File: src/rtl/wave_pkg.sv
// Shared types and constants for the wave measurement sequencer and its
// settle detector.
package wave_pkg;

    // Sequencer states.
    typedef enum logic [1:0] {
        IDLE    = 2'd0,
        CLEAR   = 2'd1,
        MEASURE = 2'd2,
        REPORT  = 2'd3
    } seq_state_t;

    localparam int FREQ_W = 22;
    localparam int AMP_W  = 12;

    localparam logic CH_LEFT  = 1'b0;
    localparam logic CH_RIGHT = 1'b1;

    // A sample only counts toward settling if it repeats the previous one
    // and is nonzero; a zero period count means no crossing seen yet.
    function automatic logic freq_unchanged(
        input logic [FREQ_W-1:0] cur,
        input logic [FREQ_W-1:0] prev
    );
        return (cur == prev) && (cur != {FREQ_W{1'b0}});
    endfunction

endpackage

File: src/rtl/wave_settle_detect.sv
// Watches the analyzer frequency count and flags when it has held the same
// nonzero value for STABLE_CYCLES consecutive comparisons.
module wave_settle_detect
    import wave_pkg::*;
#(
    parameter int STABLE_CYCLES = 1024
)
(
    input  logic              clk,
    input  logic              reset,
    input  logic              clear,
    input  logic [FREQ_W-1:0] sample,
    output logic              done
);

    localparam int               CNT_W    = $clog2(STABLE_CYCLES + 1);
    localparam logic [CNT_W-1:0] CNT_MAX  = {CNT_W{1'b1}};
    localparam logic [CNT_W-1:0] DONE_CNT = CNT_W'(STABLE_CYCLES - 1);

    logic [FREQ_W-1:0] prev_freq_r;
    logic [CNT_W-1:0]  stable_cnt_r;
    logic              match_s;

    // Compare the current sample against the one seen last cycle.
    always_comb begin
        match_s = freq_unchanged(sample, prev_freq_r);
    end

    // Done fires on the comparison that completes the required run.
    always_comb begin
        done = match_s && (stable_cnt_r == DONE_CNT);
    end

    // History register and saturating run-length counter; cleared while
    // the sequencer is not measuring so each window starts from zero.
    always_ff @(posedge clk) begin
        if (reset) begin
            prev_freq_r  <= {FREQ_W{1'b0}};
            stable_cnt_r <= {CNT_W{1'b0}};
        end else if (clear) begin
            prev_freq_r  <= {FREQ_W{1'b0}};
            stable_cnt_r <= {CNT_W{1'b0}};
        end else begin
            prev_freq_r <= sample;
            if (match_s) begin
                if (stable_cnt_r != CNT_MAX) begin
                    stable_cnt_r <= stable_cnt_r + CNT_W'(1);
                end else begin
                    stable_cnt_r <= stable_cnt_r;
                end
            end else begin
                stable_cnt_r <= {CNT_W{1'b0}};
            end
        end
    end

endmodule

File: src/rtl/wave_measure_sequencer.sv
// Sequences the wave analyzer through clear / measure / report windows and
// offers each latched frequency/amplitude result on a valid/ready handshake.
module wave_measure_sequencer
    import wave_pkg::*;
#(
    parameter int CLR_CYCLES    = 2,
    parameter int STABLE_CYCLES = 1024,
    parameter int WINDOW_CYCLES = 2000000,
    parameter bit ALTERNATE     = 1'b1
)
(
    input  logic              clk,
    input  logic              reset,
    input  logic              start,
    input  logic              continuous,
    input  logic [FREQ_W-1:0] ana_freq,
    input  logic [AMP_W-1:0]  ana_amp,
    output logic              ana_clr,
    output logic              ch_sel,
    output logic              busy,
    output logic              res_valid,
    input  logic              res_ready,
    output logic [FREQ_W-1:0] res_freq,
    output logic [AMP_W-1:0]  res_amp,
    output logic              res_ch,
    output logic              res_timeout
);

    localparam int                CLR_W    = (CLR_CYCLES > 1) ? $clog2(CLR_CYCLES) : 1;
    localparam logic [CLR_W-1:0]  CLR_LAST = CLR_W'(CLR_CYCLES - 1);
    localparam logic [FREQ_W-1:0] WIN_LAST = FREQ_W'(WINDOW_CYCLES - 1);

    seq_state_t        state_r;
    seq_state_t        next_state_s;
    logic [CLR_W-1:0]  clr_cnt_r;
    logic [FREQ_W-1:0] win_cnt_r;
    logic              done_s;
    logic              timeout_s;
    logic              finish_s;
    logic              handshake_s;
    logic              settle_clear_s;

    // The settle detector only accumulates history while measuring.
    always_comb begin
        settle_clear_s = (state_r != MEASURE);
    end

    wave_settle_detect #(
        .STABLE_CYCLES (STABLE_CYCLES)
    ) u_settle (
        .clk    (clk),
        .reset  (reset),
        .clear  (settle_clear_s),
        .sample (ana_freq),
        .done   (done_s)
    );

    // Next-state logic plus the per-state qualifiers used by the datapath.
    always_comb begin
        next_state_s = state_r;
        timeout_s    = 1'b0;
        finish_s     = 1'b0;
        handshake_s  = 1'b0;
        case (state_r)
            IDLE: begin
                if (start || continuous) begin
                    next_state_s = CLEAR;
                end else begin
                    next_state_s = IDLE;
                end
            end
            CLEAR: begin
                if (clr_cnt_r == CLR_LAST) begin
                    next_state_s = MEASURE;
                end else begin
                    next_state_s = CLEAR;
                end
            end
            MEASURE: begin
                timeout_s = (win_cnt_r == WIN_LAST);
                finish_s  = done_s || timeout_s;
                if (finish_s) begin
                    next_state_s = REPORT;
                end else begin
                    next_state_s = MEASURE;
                end
            end
            REPORT: begin
                handshake_s = res_valid && res_ready;
                if (handshake_s) begin
                    if (continuous) begin
                        next_state_s = CLEAR;
                    end else begin
                        next_state_s = IDLE;
                    end
                end else begin
                    next_state_s = REPORT;
                end
            end
            default: begin
                next_state_s = IDLE;
            end
        endcase
    end

    // State register and the clear / window counters, which restart from
    // zero on every entry into their state.
    always_ff @(posedge clk) begin
        if (reset) begin
            state_r   <= IDLE;
            clr_cnt_r <= {CLR_W{1'b0}};
            win_cnt_r <= {FREQ_W{1'b0}};
        end else begin
            state_r <= next_state_s;
            if ((state_r == CLEAR) && (next_state_s == CLEAR)) begin
                clr_cnt_r <= clr_cnt_r + CLR_W'(1);
            end else begin
                clr_cnt_r <= {CLR_W{1'b0}};
            end
            if ((state_r == MEASURE) && (next_state_s == MEASURE)) begin
                win_cnt_r <= win_cnt_r + FREQ_W'(1);
            end else begin
                win_cnt_r <= {FREQ_W{1'b0}};
            end
        end
    end

    // Registered control outputs, decoded from the state being entered so
    // they line up with the state itself.
    always_ff @(posedge clk) begin
        if (reset) begin
            ana_clr   <= 1'b0;
            busy      <= 1'b0;
            res_valid <= 1'b0;
            ch_sel    <= CH_LEFT;
        end else begin
            ana_clr   <= (next_state_s == CLEAR);
            busy      <= (next_state_s != IDLE);
            res_valid <= (next_state_s == REPORT);
            if (handshake_s && ALTERNATE) begin
                ch_sel <= ~ch_sel;
            end else begin
                ch_sel <= ch_sel;
            end
        end
    end

    // Result register: captured once at the end of a window and held
    // (including through IDLE) until the next window finishes.
    always_ff @(posedge clk) begin
        if (reset) begin
            res_freq    <= {FREQ_W{1'b0}};
            res_amp     <= {AMP_W{1'b0}};
            res_ch      <= CH_LEFT;
            res_timeout <= 1'b0;
        end else if (finish_s) begin
            res_freq    <= ana_freq;
            res_amp     <= ana_amp;
            res_ch      <= ch_sel;
            res_timeout <= timeout_s && !done_s;
        end else begin
            res_freq    <= res_freq;
            res_amp     <= res_amp;
            res_ch      <= res_ch;
            res_timeout <= res_timeout;
        end
    end

endmodule

File: config.mk
export PLATFORM = ihp-sg13g2
export DESIGN_NAME = wave_measure_sequencer
export DESIGN_NICKNAME = d
export VERILOG_FILES = /design/src/rtl/wave_pkg.sv /design/src/rtl/wave_settle_detect.sv /design/src/rtl/wave_measure_sequencer.sv
export SDC_FILE = /design/constraint.sdc
export NUM_CORES = 1
export LEC_CHECK = 0
export ABC_AREA = 1
export ABC_CLOCK_PERIOD_IN_PS = 1700
export BUFFER_PORTS_ARGS = -buffer_cell sg13g2_buf_2
export CORE_ASPECT_RATIO = 1.1
export CORE_MARGIN = 25
export CORE_UTILIZATION = 45
export DETAILED_ROUTE_END_ITERATION = 8
export PLACE_DENSITY = 0.68
export RECOVER_POWER = 50
export SYNTH_ARGS = -nofsm -noshare
export SYNTH_HDL_FRONTEND = slang
export SYNTH_SLANG_ARGS = --single-unit
export TNS_END_PERCENT = 10
File: constraint.sdc
create_clock -name clk -period 1.7 [get_ports clk]
set_input_delay 0 -clock clk [delete_from_list [all_inputs] [get_ports clk]]
set_output_delay 0 -clock clk [all_outputs]
set_load 0.02 [all_outputs]
==> qor.yml, run 1 <==
gp_congestion: 0.4983
antenna_found_initial: 0
dpl_cell_area_sq_um: 9593
slowest_delay_ps: 240
rows: 36
synth-main-ff-cell: "dfrbpq_1"
wl_um: 15520
fin_skew_ps: 3.602
p_leak_nw: 459.9
syn_avg_cell_area_sq_um: 15.87
path_class: "flop to flop"
root_buffer: "buf_4"
drv_fanout: 1
cp.required_ps: 1920
violations: "max-fanout violations"
die-area_sq_um: 33920
start_util: 0.4677
cp_num_buf_inv: 4
intPower_mw: 3.963
period_share: 0.9185
drive_above_1_share: 0.09648
cts_tree: "built"
drtIter0Drc: 183
worst_pin_slew_ps: 356.3
start_kind: "flop"
core_area_sq_um: 17310
setup_viol: 0
cp_top_family: "simple AND/OR/NAND/NOR gates"
netlist_area_sq_um: 8096
maxSlewHeadroom: 0.8579
powerDensity_nw_per_um2: 435.5
grt_max_degree: 17
seq_power_share: 0.678
port_buffers: 78
cts_max_level: 4
area_delta_synth_final_pct: 31.44
swShare: 0.1448
clkLatencyLatePin_ps: 340
cp_max_fo: 8
die_h_um: 190.7
drc: 0
netlist-cell-type-count: 28
min_from: "start"
crit_start: "win_cnt_r[2]"
fillers: 944
drv_cap: 0
fin_area_sq_um: 10640
fin_tns_setup_ps: 0
hold_ws_ps: 105.2
combPwrFrac: 0.042
fin_ws_ps: 138.6
nWellTaps: 0
drv_slew: 0
grt_first_pass_wirelength_um: 24770
status: "complete, but fails checks"
crit_chain: "inv_8 -> nor3_2 -> nand4_1 -> inv_2 -> nand4_1 -> nand2_2 -> inv_2 -> buf_1 -> nor2_1 -> nor3_1"
antenna_cells: 0
vias_per_cell: 4.881
ant_nets: 0
first_global_vias: 3897
boundaryPins: 79
max_freq_ghz: 0.6404
grt_overflow_total: 0
min_path_type: "input pin to flop"
ys_warn_count: 1
drtPass1Iterations: 4
cts.clk_slew.worst_paths_ps: 40
endpoint_kind: "flop"
ys_ff_latch: 98
p_sw_mw: 0.6713
dieWidth_um: 177.9
critical-path-slowest-cell: "dfrbpq_1"
min_period_ps: 1561
synth-seq-area-share: 0.5930
power_mw: 4.635
dp_slack_ps: 49.36
cts_buffers: 17
max-vdd-ir-drop_uv: 4829
hold_viol_final: 0
netlist_instances: 510
num_vias: 3744
cts.path.max_buffers: 2
wl_per_cell_um: 20.24
cts.sinks: 98
clkPwrFrac: 0.281
dp_hpwl_um: 12030
grt_util_all_layers: 0.06447
cp.arrival_ps: 1780
nets: 794
rr_startpoint: "win_cnt_r[2]"
## worst register-to-register path, stage by stage, from the launching register on
cell and delay (ps):
dfrbpq_1 240, inv_8 40, nor3_2 140, nand4_1 240
inv_2 90, nand4_1 160, nand2_2 100, inv_2 110
buf_1 170, nor2_1 110, nor3_1 50
## cells in the mapped netlist (all sizes together), types with 3 or more instances
cell    number  area [sq um]
o21ai        5         45.36
a21oi       13         117.9
dfrbpq      98          4801
xnor2        9         130.6
nor3        70         656.8
nand4        5         54.43
nor4         3         32.66
inv         59         335.7
nand2       44         323.0
nand2b       6         54.43
nor2b        6         58.06
nand3       11         99.79
nor2       148          1081
buf         17         136.1
and2         6         54.43
a22oi        5         54.24
## kinds of logic after synthesis
family / Yosys count / synth area share
xor gates and xnor gates: 9 / 0.01614
buffers and inverters: 76 / 0.05827
AOI/OAI and AO/OA: 24 / 0.02844
and+or+nand+nor: 302 / 0.3032
DFF: 98 / 0.5930
other: 1 / 0.0008965
## timing repair
| item | in CTS | in global routing |
|---|---|---|
| hold endpoints to repair | 61 | 0 |
| setup buffers | 0 | 3 |
| endpoints found under the setup margin | 0 | 40 |
| hold buffers | 37 | 0 |
| resized for setup | 0 | 8 |
## routing by layer
layer	vias up	share of wire	GRT usage	wire (um)
Metal2	1610	0.59	0.1724	9204
Metal5	-	0	0	0
Metal3	37	0.39	0.09396	6127
Metal1	2097	-	-	-
Metal4	0	0.012	0	192
## sequential cells by signal, indices dropped and copies added (netlist names), 2 cells and up
signal and count:
u_settle.prev_freq_r 22, win_cnt_r 22, res_amp 12, res_freq 22, state_r 2, u_settle.stable_cnt_r 11
## placed cells by master (no fill, tap or decap), types with 6 or more instances in the layout
cell           synthesis  routed
nor3_1                67      65
xnor2_1                9       9
nand2b_1               6       6
nand3_1               11      11
dfrbpq_1              98      98
dlygate4sd3_1          0      37
inv_1                 57      70
buf_2                  7      43
and2_1                 6       6
tiehi                  1      98
buf_1                 10      65
a21oi_1               13      13
buf_8                  0      17
nor2_1               146     146
nand2_1               43      42
## power by group through the flow
stage | logic (mW) | clock network [mW] | registers [mW]
final | 0.193 | 1.30 | 3.14
after global routing | 0.216 | 1.43 | 3.14
after CTS | 0.191 | 1.34 | 3.14
after detailed placement | 0.139 | 0 | 3.18
after global placement | 0.138 | 0 | 3.18
after floorplan | 0.0713 | 0 | 3.18
## layout make-up
class	instances	area, sq um	share of cell area
clock buffers	17	391.9	0.03683
clock inverters	14	76.20	0.007161
inverters	59	337.5	0.03171
multi-input cells	335	2834	0.2663
flip-flops and latches	98	4801	0.4511
tie cells	98	711.2	0.06684
repair buffers	146	1490	0.1400
## per-stage QoR
| stage | std cells | util |
|---|---|---|
| finish | 767 | 0.6148 |
| global placement | 696 | 0.5542 |
| global route | 767 | 0.6148 |
| floorplan | 607 | - |
| CTS | 764 | 0.6161 |
| detailed placement | 696 | 0.5542 |
## final timing paths
kind                                       to  slack (ps)  depth (start not counted)
worst min-delay path            win_cnt_r[20]         110                          7
worst max register to register     res_amp[7]         140                         10
worst max-delay path               res_amp[7]         140                         10
worst min register to register      clr_cnt_r         260                          1
(Power assumes the default switching activity.)
==> inputs of run 2 (changes only) <==
--- a/config.mk
+++ b/config.mk
@@ -7,12 +7,11 @@
 export LEC_CHECK = 0
 export ABC_AREA = 1
 export ABC_CLOCK_PERIOD_IN_PS = 1700
-export BUFFER_PORTS_ARGS = -buffer_cell sg13g2_buf_2
 export CORE_ASPECT_RATIO = 1.1
 export CORE_MARGIN = 25
 export CORE_UTILIZATION = 45
 export DETAILED_ROUTE_END_ITERATION = 8
-export PLACE_DENSITY = 0.68
+export DONT_BUFFER_PORTS = 1
 export RECOVER_POWER = 50
 export SYNTH_ARGS = -nofsm -noshare
 export SYNTH_HDL_FRONTEND = slang
==> run 2 against run 1 <==
  * The flow still finishes with violations (max-fanout violations)
  * Die area unchanged
  * Combinational power down 18%
  * Sequential power hardly changed
  * First-iteration DRC count decreased by 9.3%
  * Largest power group unchanged
  * Highest routed layer unchanged
==> qor.yml, run 2 (synthesis gave the netlist of run 1 again) <==
status: "complete, but fails checks"
violations: "max-fanout violations"
cts_max_level: 4
drive_above_1_share: 0.05308
cp_max_fo: 7
wl_per_cell_um: 22.18
ant_nets: 0
nets: 724
fin_skew_ps: 3.153
holdPathStages: 8
vias_per_cell: 5.065
cts.clk_slew.worst_paths_ps: 40
grt_max_degree: 42
drtIter0Drc: 166
drtPass1Iterations: 4
swShare: 0.1475
hold_viol_final: 0
power_mw: 4.627
clkLatencyLatePin_ps: 340
gp_congestion: 0.5102
drv_slew: 0
grt_util_all_layers: 0.06339
die_h_um: 190.7
min_path_type: "input pin to flop"
register_area_sq_um: 4801
grt_first_pass_wirelength_um: 24000
seq_power_share: 0.680
crit_chain: "inv_1 -> nand3b_1 -> dlygate4sd3_1 -> a21oi_1 -> nand4_1 -> buf_4 -> buf_1 -> nor3_1"
endpoint_kind: "flop"
grt_overflow_total: 0
period_share: 0.9394
fillers: 962
critical-path-slowest-cell: "dlygate4sd3_1"
p_leak_nw: 489.5
nWellTaps: 0
final_common_cell: "nor2_1"
dieWidth_um: 177.9
cp.required_ps: 1910
cp.arrival_ps: 1800
final_cells: 697
cp_num_buf_inv: 4
area_delta_synth_final_pct: 24.63
min_period_ps: 1597
max-vdd-ir-drop_uv: 3795
die-area_sq_um: 33920
maxSlewHeadroom: 0.9202
dp_slack_ps: 53.01
cts.path.max_buffers: 2
max_freq_ghz: 0.6262
drc: 0
root_buffer: "buf_4"
worst_pin_slew_ps: 200.1
cp_top_family: "buffers and inverters"
fin_area_sq_um: 10090
antenna_cells: 0
cp_num_cells: 8
dpl.cell_count: 614
drv_cap: 0
fin_ws_ps: 103.1
wl_um: 15460
port_buffers: 0
powerDensity_nw_per_um2: 458.5
drv_fanout: 1
core_area_sq_um: 17310
start_kind: "flop"
num_vias: 3530
combPwrFrac: 0.034
ff2ff_path_depth: 8
cts_buffers: 17
multi_input_area_sq_um: 2827
cts.sinks: 98
path_class: "flop to flop"
clkPwrFrac: 0.286
first_global_vias: 3684
rows: 36
hold_ws_ps: 117.9
dpl_cell_area_sq_um: 8865
dp_hpwl_um: 11390
start_util: 0.4677
slowest_delay_ps: 400
largestRegisters: "res_freq (22), u_settle.prev_freq_r (22), win_cnt_r (22)"
setup_viol: 0
intPower_mw: 3.944
p_sw_mw: 0.6825
boundaryPins: 79
cts_tree: "built"
final_cell_mix: "nor2_1, dfrbpq_1, tiehi, inv_1, nor3_1"
antenna_found_initial: 0
==> run 2: cell types whose count changed in the layout (fill, tap and decap cells not counted), sizes merged <==
cell / previous run / this run
buf: 126 / 53
dlygate4sd3: 37 / 40
==> run 2: worst reg2reg max path: cells and delay by family, from the launching register on <==
family | cells | stage delay (ps)
buf+inv | 4 | 720
simple gates | 3 | 380
compound gates | 1 | 150
flops | 1 | 210
==> run 2: metal layers <==
layer   vias up  part of all wire  track usage  routed length, um
Metal5        -                 0            0                  0
Metal4        0            0.0060            0                 93
Metal3       19              0.42      0.09323               6436
Metal2     1550              0.58       0.1685               8928
Metal1     1961                 -            -                  -
==> run 2: final timing paths <==
kind                startpoint                        to  slack (ps)
setup / recovery    state_r[0]             win_cnt_r[15]         100
hold / removal    ana_freq[15]  u_settle.stable_cnt_r[8]         120
setup reg to reg    state_r[0]             win_cnt_r[15]         100
hold reg to reg      clr_cnt_r                 clr_cnt_r         280
==> run 2: timing repair <==
action,CTS,global route
gates resized for setup,0,2
setup buffers,0,5
hold endpoints to repair,75,1
endpoints found under the setup margin,0,46
hold buffers,37,3
==> run 2: metrics by stage <==
stage | util | TNS [ps]
floorplan | - | 0
global placement | 0.5122 | 0
detailed placement | 0.5122 | 0
CTS | 0.5741 | 0
global route | 0.5829 | -86.90
finish | 0.5829 | 0
==> run 2: power by group through the flow <==
stage	Combinational [mW]	Sequential, mW	Clock (mW)
2_1_floorplan	0.0713	3.18	0
3_3_place_gp	0.0774	3.18	0
3_5_place_dp	0.0780	3.18	0
4_1_cts	0.146	3.15	1.35
5_1_grt	0.179	3.14	1.44
6_report	0.159	3.15	1.32
==> run 2: cell type report <==
class / count / area share
Clock buffer: 17 / 0.03884
Tie cell: 98 / 0.07049
Clock inverter: 14 / 0.007553
Multi-Input combinational cell: 335 / 0.2802
Timing Repair Buffer: 76 / 0.09387
Sequential cell: 98 / 0.4758
Inverter: 59 / 0.03327
==> inputs of run 3 (changes only) <==
--- a/config.mk
+++ b/config.mk
@@ -10,8 +10,10 @@
 export CORE_ASPECT_RATIO = 1.1
 export CORE_MARGIN = 25
 export CORE_UTILIZATION = 45
+export CTS_BUF_LIST = sg13g2_buf_16
 export DETAILED_ROUTE_END_ITERATION = 8
 export DONT_BUFFER_PORTS = 1
+export GPL_TIMING_DRIVEN = 0
 export RECOVER_POWER = 50
 export SYNTH_ARGS = -nofsm -noshare
 export SYNTH_HDL_FRONTEND = slang
==> run 3 against run 2 <==
  * The flow still finishes with violations (max-fanout violations)
  * Global-route usage grew 0.48 points
  * Design area is 11% higher
  * Critical path depth grew 9
  * Die area unchanged
  * Critical endpoint is now win_cnt_r[4]
  * Clock power rose by 64%
==> qor.yml, run 3 (synthesis gave the netlist of run 1 again) <==
cp_num_buf_inv: 9
cts.sinks: 98
wl_per_cell_um: 22.85
cts_tree: "built"
grt_overflow_total: 0
gp_congestion: 0.5018
multi_input_area_sq_um: 2947
start_util: 0.4677
dp_hpwl_um: 12260
cts_max_level: 4
root_buffer: "buf_16"
p_leak_nw: 448.4
fin_ws_ps: 81.20
vias_per_cell: 5.015
final_cells: 742
antenna_cells: 0
largestRegisters: "res_freq (22), u_settle.prev_freq_r (22), win_cnt_r (22)"
dp_slack_ps: -432.8
drtIter0Drc: 174
start_kind: "input pin"
endpoint_kind: "flop"
core_area_sq_um: 17310
cp_top_family: "buffers and inverters"
worst_pin_slew_ps: 215.7
boundaryPins: 79
port_buffers: 0
grt_first_pass_wirelength_um: 25880
min_from: "res_ready"
cts.clk_slew.worst_paths_ps: 30
drive_above_1_share: 0.1199
ff2ff_path_depth: 18
critical-path-slowest-cell: "dlygate4sd3_1"
rrSetupSlack_ps: 100
final_cell_mix: "nor2_1, tiehi, dfrbpq_1, inv_1, nor3_1"
dieWidth_um: 177.9
path_class: "input pin to flop"
min_path_type: "input pin to flop"
hold_viol_final: 0
whs_endpoint: "ch_sel"
drv_cap: 0
clkLatencyLatePin_ps: 210
grt_util_all_layers: 0.06823
nets: 769
cts_buffers: 17
crit_start: "ana_freq[12]"
min_period_ps: 1619
crit_chain: "dlygate4sd3_1 -> inv_1 -> nand3_1 -> nor2_2 -> nand3_1 -> nand2_1 -> nand2_1 -> nand4_1 -> buf_1 -> buf_2 -> buf_1 -> buf_2 -> nand4_1 -> buf_2 -> buf_8 -> buf_16 -> nor3_1"
drtPass1Iterations: 4
wl_um: 16950
cp_common_cell: "buf_2"
slowest_delay_ps: 400
register_area_sq_um: 4812
period_share: 0.9522
cp.required_ps: 1780
fillers: 864
cp.arrival_ps: 1700
antenna_found_initial: 0
status: "complete, but fails checks"
rr_startpoint: "u_settle.stable_cnt_r[2]"
die_h_um: 190.7
rsz0062_at_grt: "yes"
num_vias: 3721
drv_fanout: 1
holdPathStages: 4
area_delta_synth_final_pct: 38.93
r2r_end: "u_settle.stable_cnt_r[7]"
drc: 0
powerDensity_nw_per_um2: 488.7
first_global_vias: 3861
maxSlewHeadroom: 0.9140
rows: 36
max_freq_ghz: 0.6177
setup_viol: 0
drv_slew: 0
cp_max_fo: 8
max-vdd-ir-drop_uv: 8997
grt_max_degree: 17
cts.path.max_buffers: 2
dpl.cell_count: 624
ant_nets: 0
violations: "max-fanout violations"
fin_skew_ps: 5.406
final_common_cell: "nor2_1"
nWellTaps: 0
die-area_sq_um: 33920
## run 3: how the worst max path moves through the flow
stage                          to  slack, ps  depth (start not counted)
floorplan           win_cnt_r[20]        250                          9
global placement     res_freq[11]         -8                         11
detailed placement   res_freq[21]       -430                         14
CTS                  win_cnt_r[2]          3                         17
global route        win_cnt_r[20]        -60                         11
finish               win_cnt_r[4]         80                         17
## run 3: area by class of cell
cell class,count,share of cell area
Tie cell,98,0.06324
Inverter,59,0.03065
Multi-Input combinational cell,335,0.2620
Buffer,17,0.01807
Clock inverter,14,0.006775
Sequential cell,98,0.4278
Timing Repair Buffer,104,0.1229
Clock buffer,17,0.06856
## run 3: metal layers
metal,track usage,routed length [um]
Metal2,0.1789,10040
Metal3,0.1014,6737
Metal4,0.001059,177
Metal5,0,0
## run 3: worst reg2reg max path: stages (launching register included)
cell and delay (ps):
dfrbpq_2 190, and4_1 170, nand3_1 120, buf_1 100
buf_1 70, buf_1 60, buf_1 60, buf_1 60
buf_1 60, buf_2 80, nor2_2 70, nand2_2 80
nand2_2 50, nor2b_2 50, nand2_2 60, nor3_2 50
nand2_1 40, nand2b_1 60, nor2_1 60
## run 3: where the power goes
group | switching [mW] | total, mW | internal (mW)
Sequential | 0.0107 | 3.16 | 3.15
Clock | 0.706 | 2.17 | 1.47
Combinational | 0.0895 | 0.166 | 0.0765
Total | 0.806 | 5.50 | 4.69
## run 3: what timing repair did
action / in CTS / in global routing
pin swaps: 6 / 20
setup buffers: 30 / 22
resized for setup: 13 / 71
hold buffers: 41 / 0
setup endpoints to repair: 38 / 64
hold endpoints to repair: 56 / 0
## run 3: through the flow
stage	total power, mW	TNS, ps	utilization	hold slack, ps	cell area [sq um]
after floorplan	3.251	0	-	90.13	8800
after global placement	3.270	-11.88	0.5084	94.71	8800
after detailed placement	3.275	-12180	0.5155	95.02	8923
after CTS	5.520	0	0.6190	6.798	10710
after global routing	5.625	-585.6	0.6498	35.30	11250
final	5.497	0	0.6498	28.00	11250
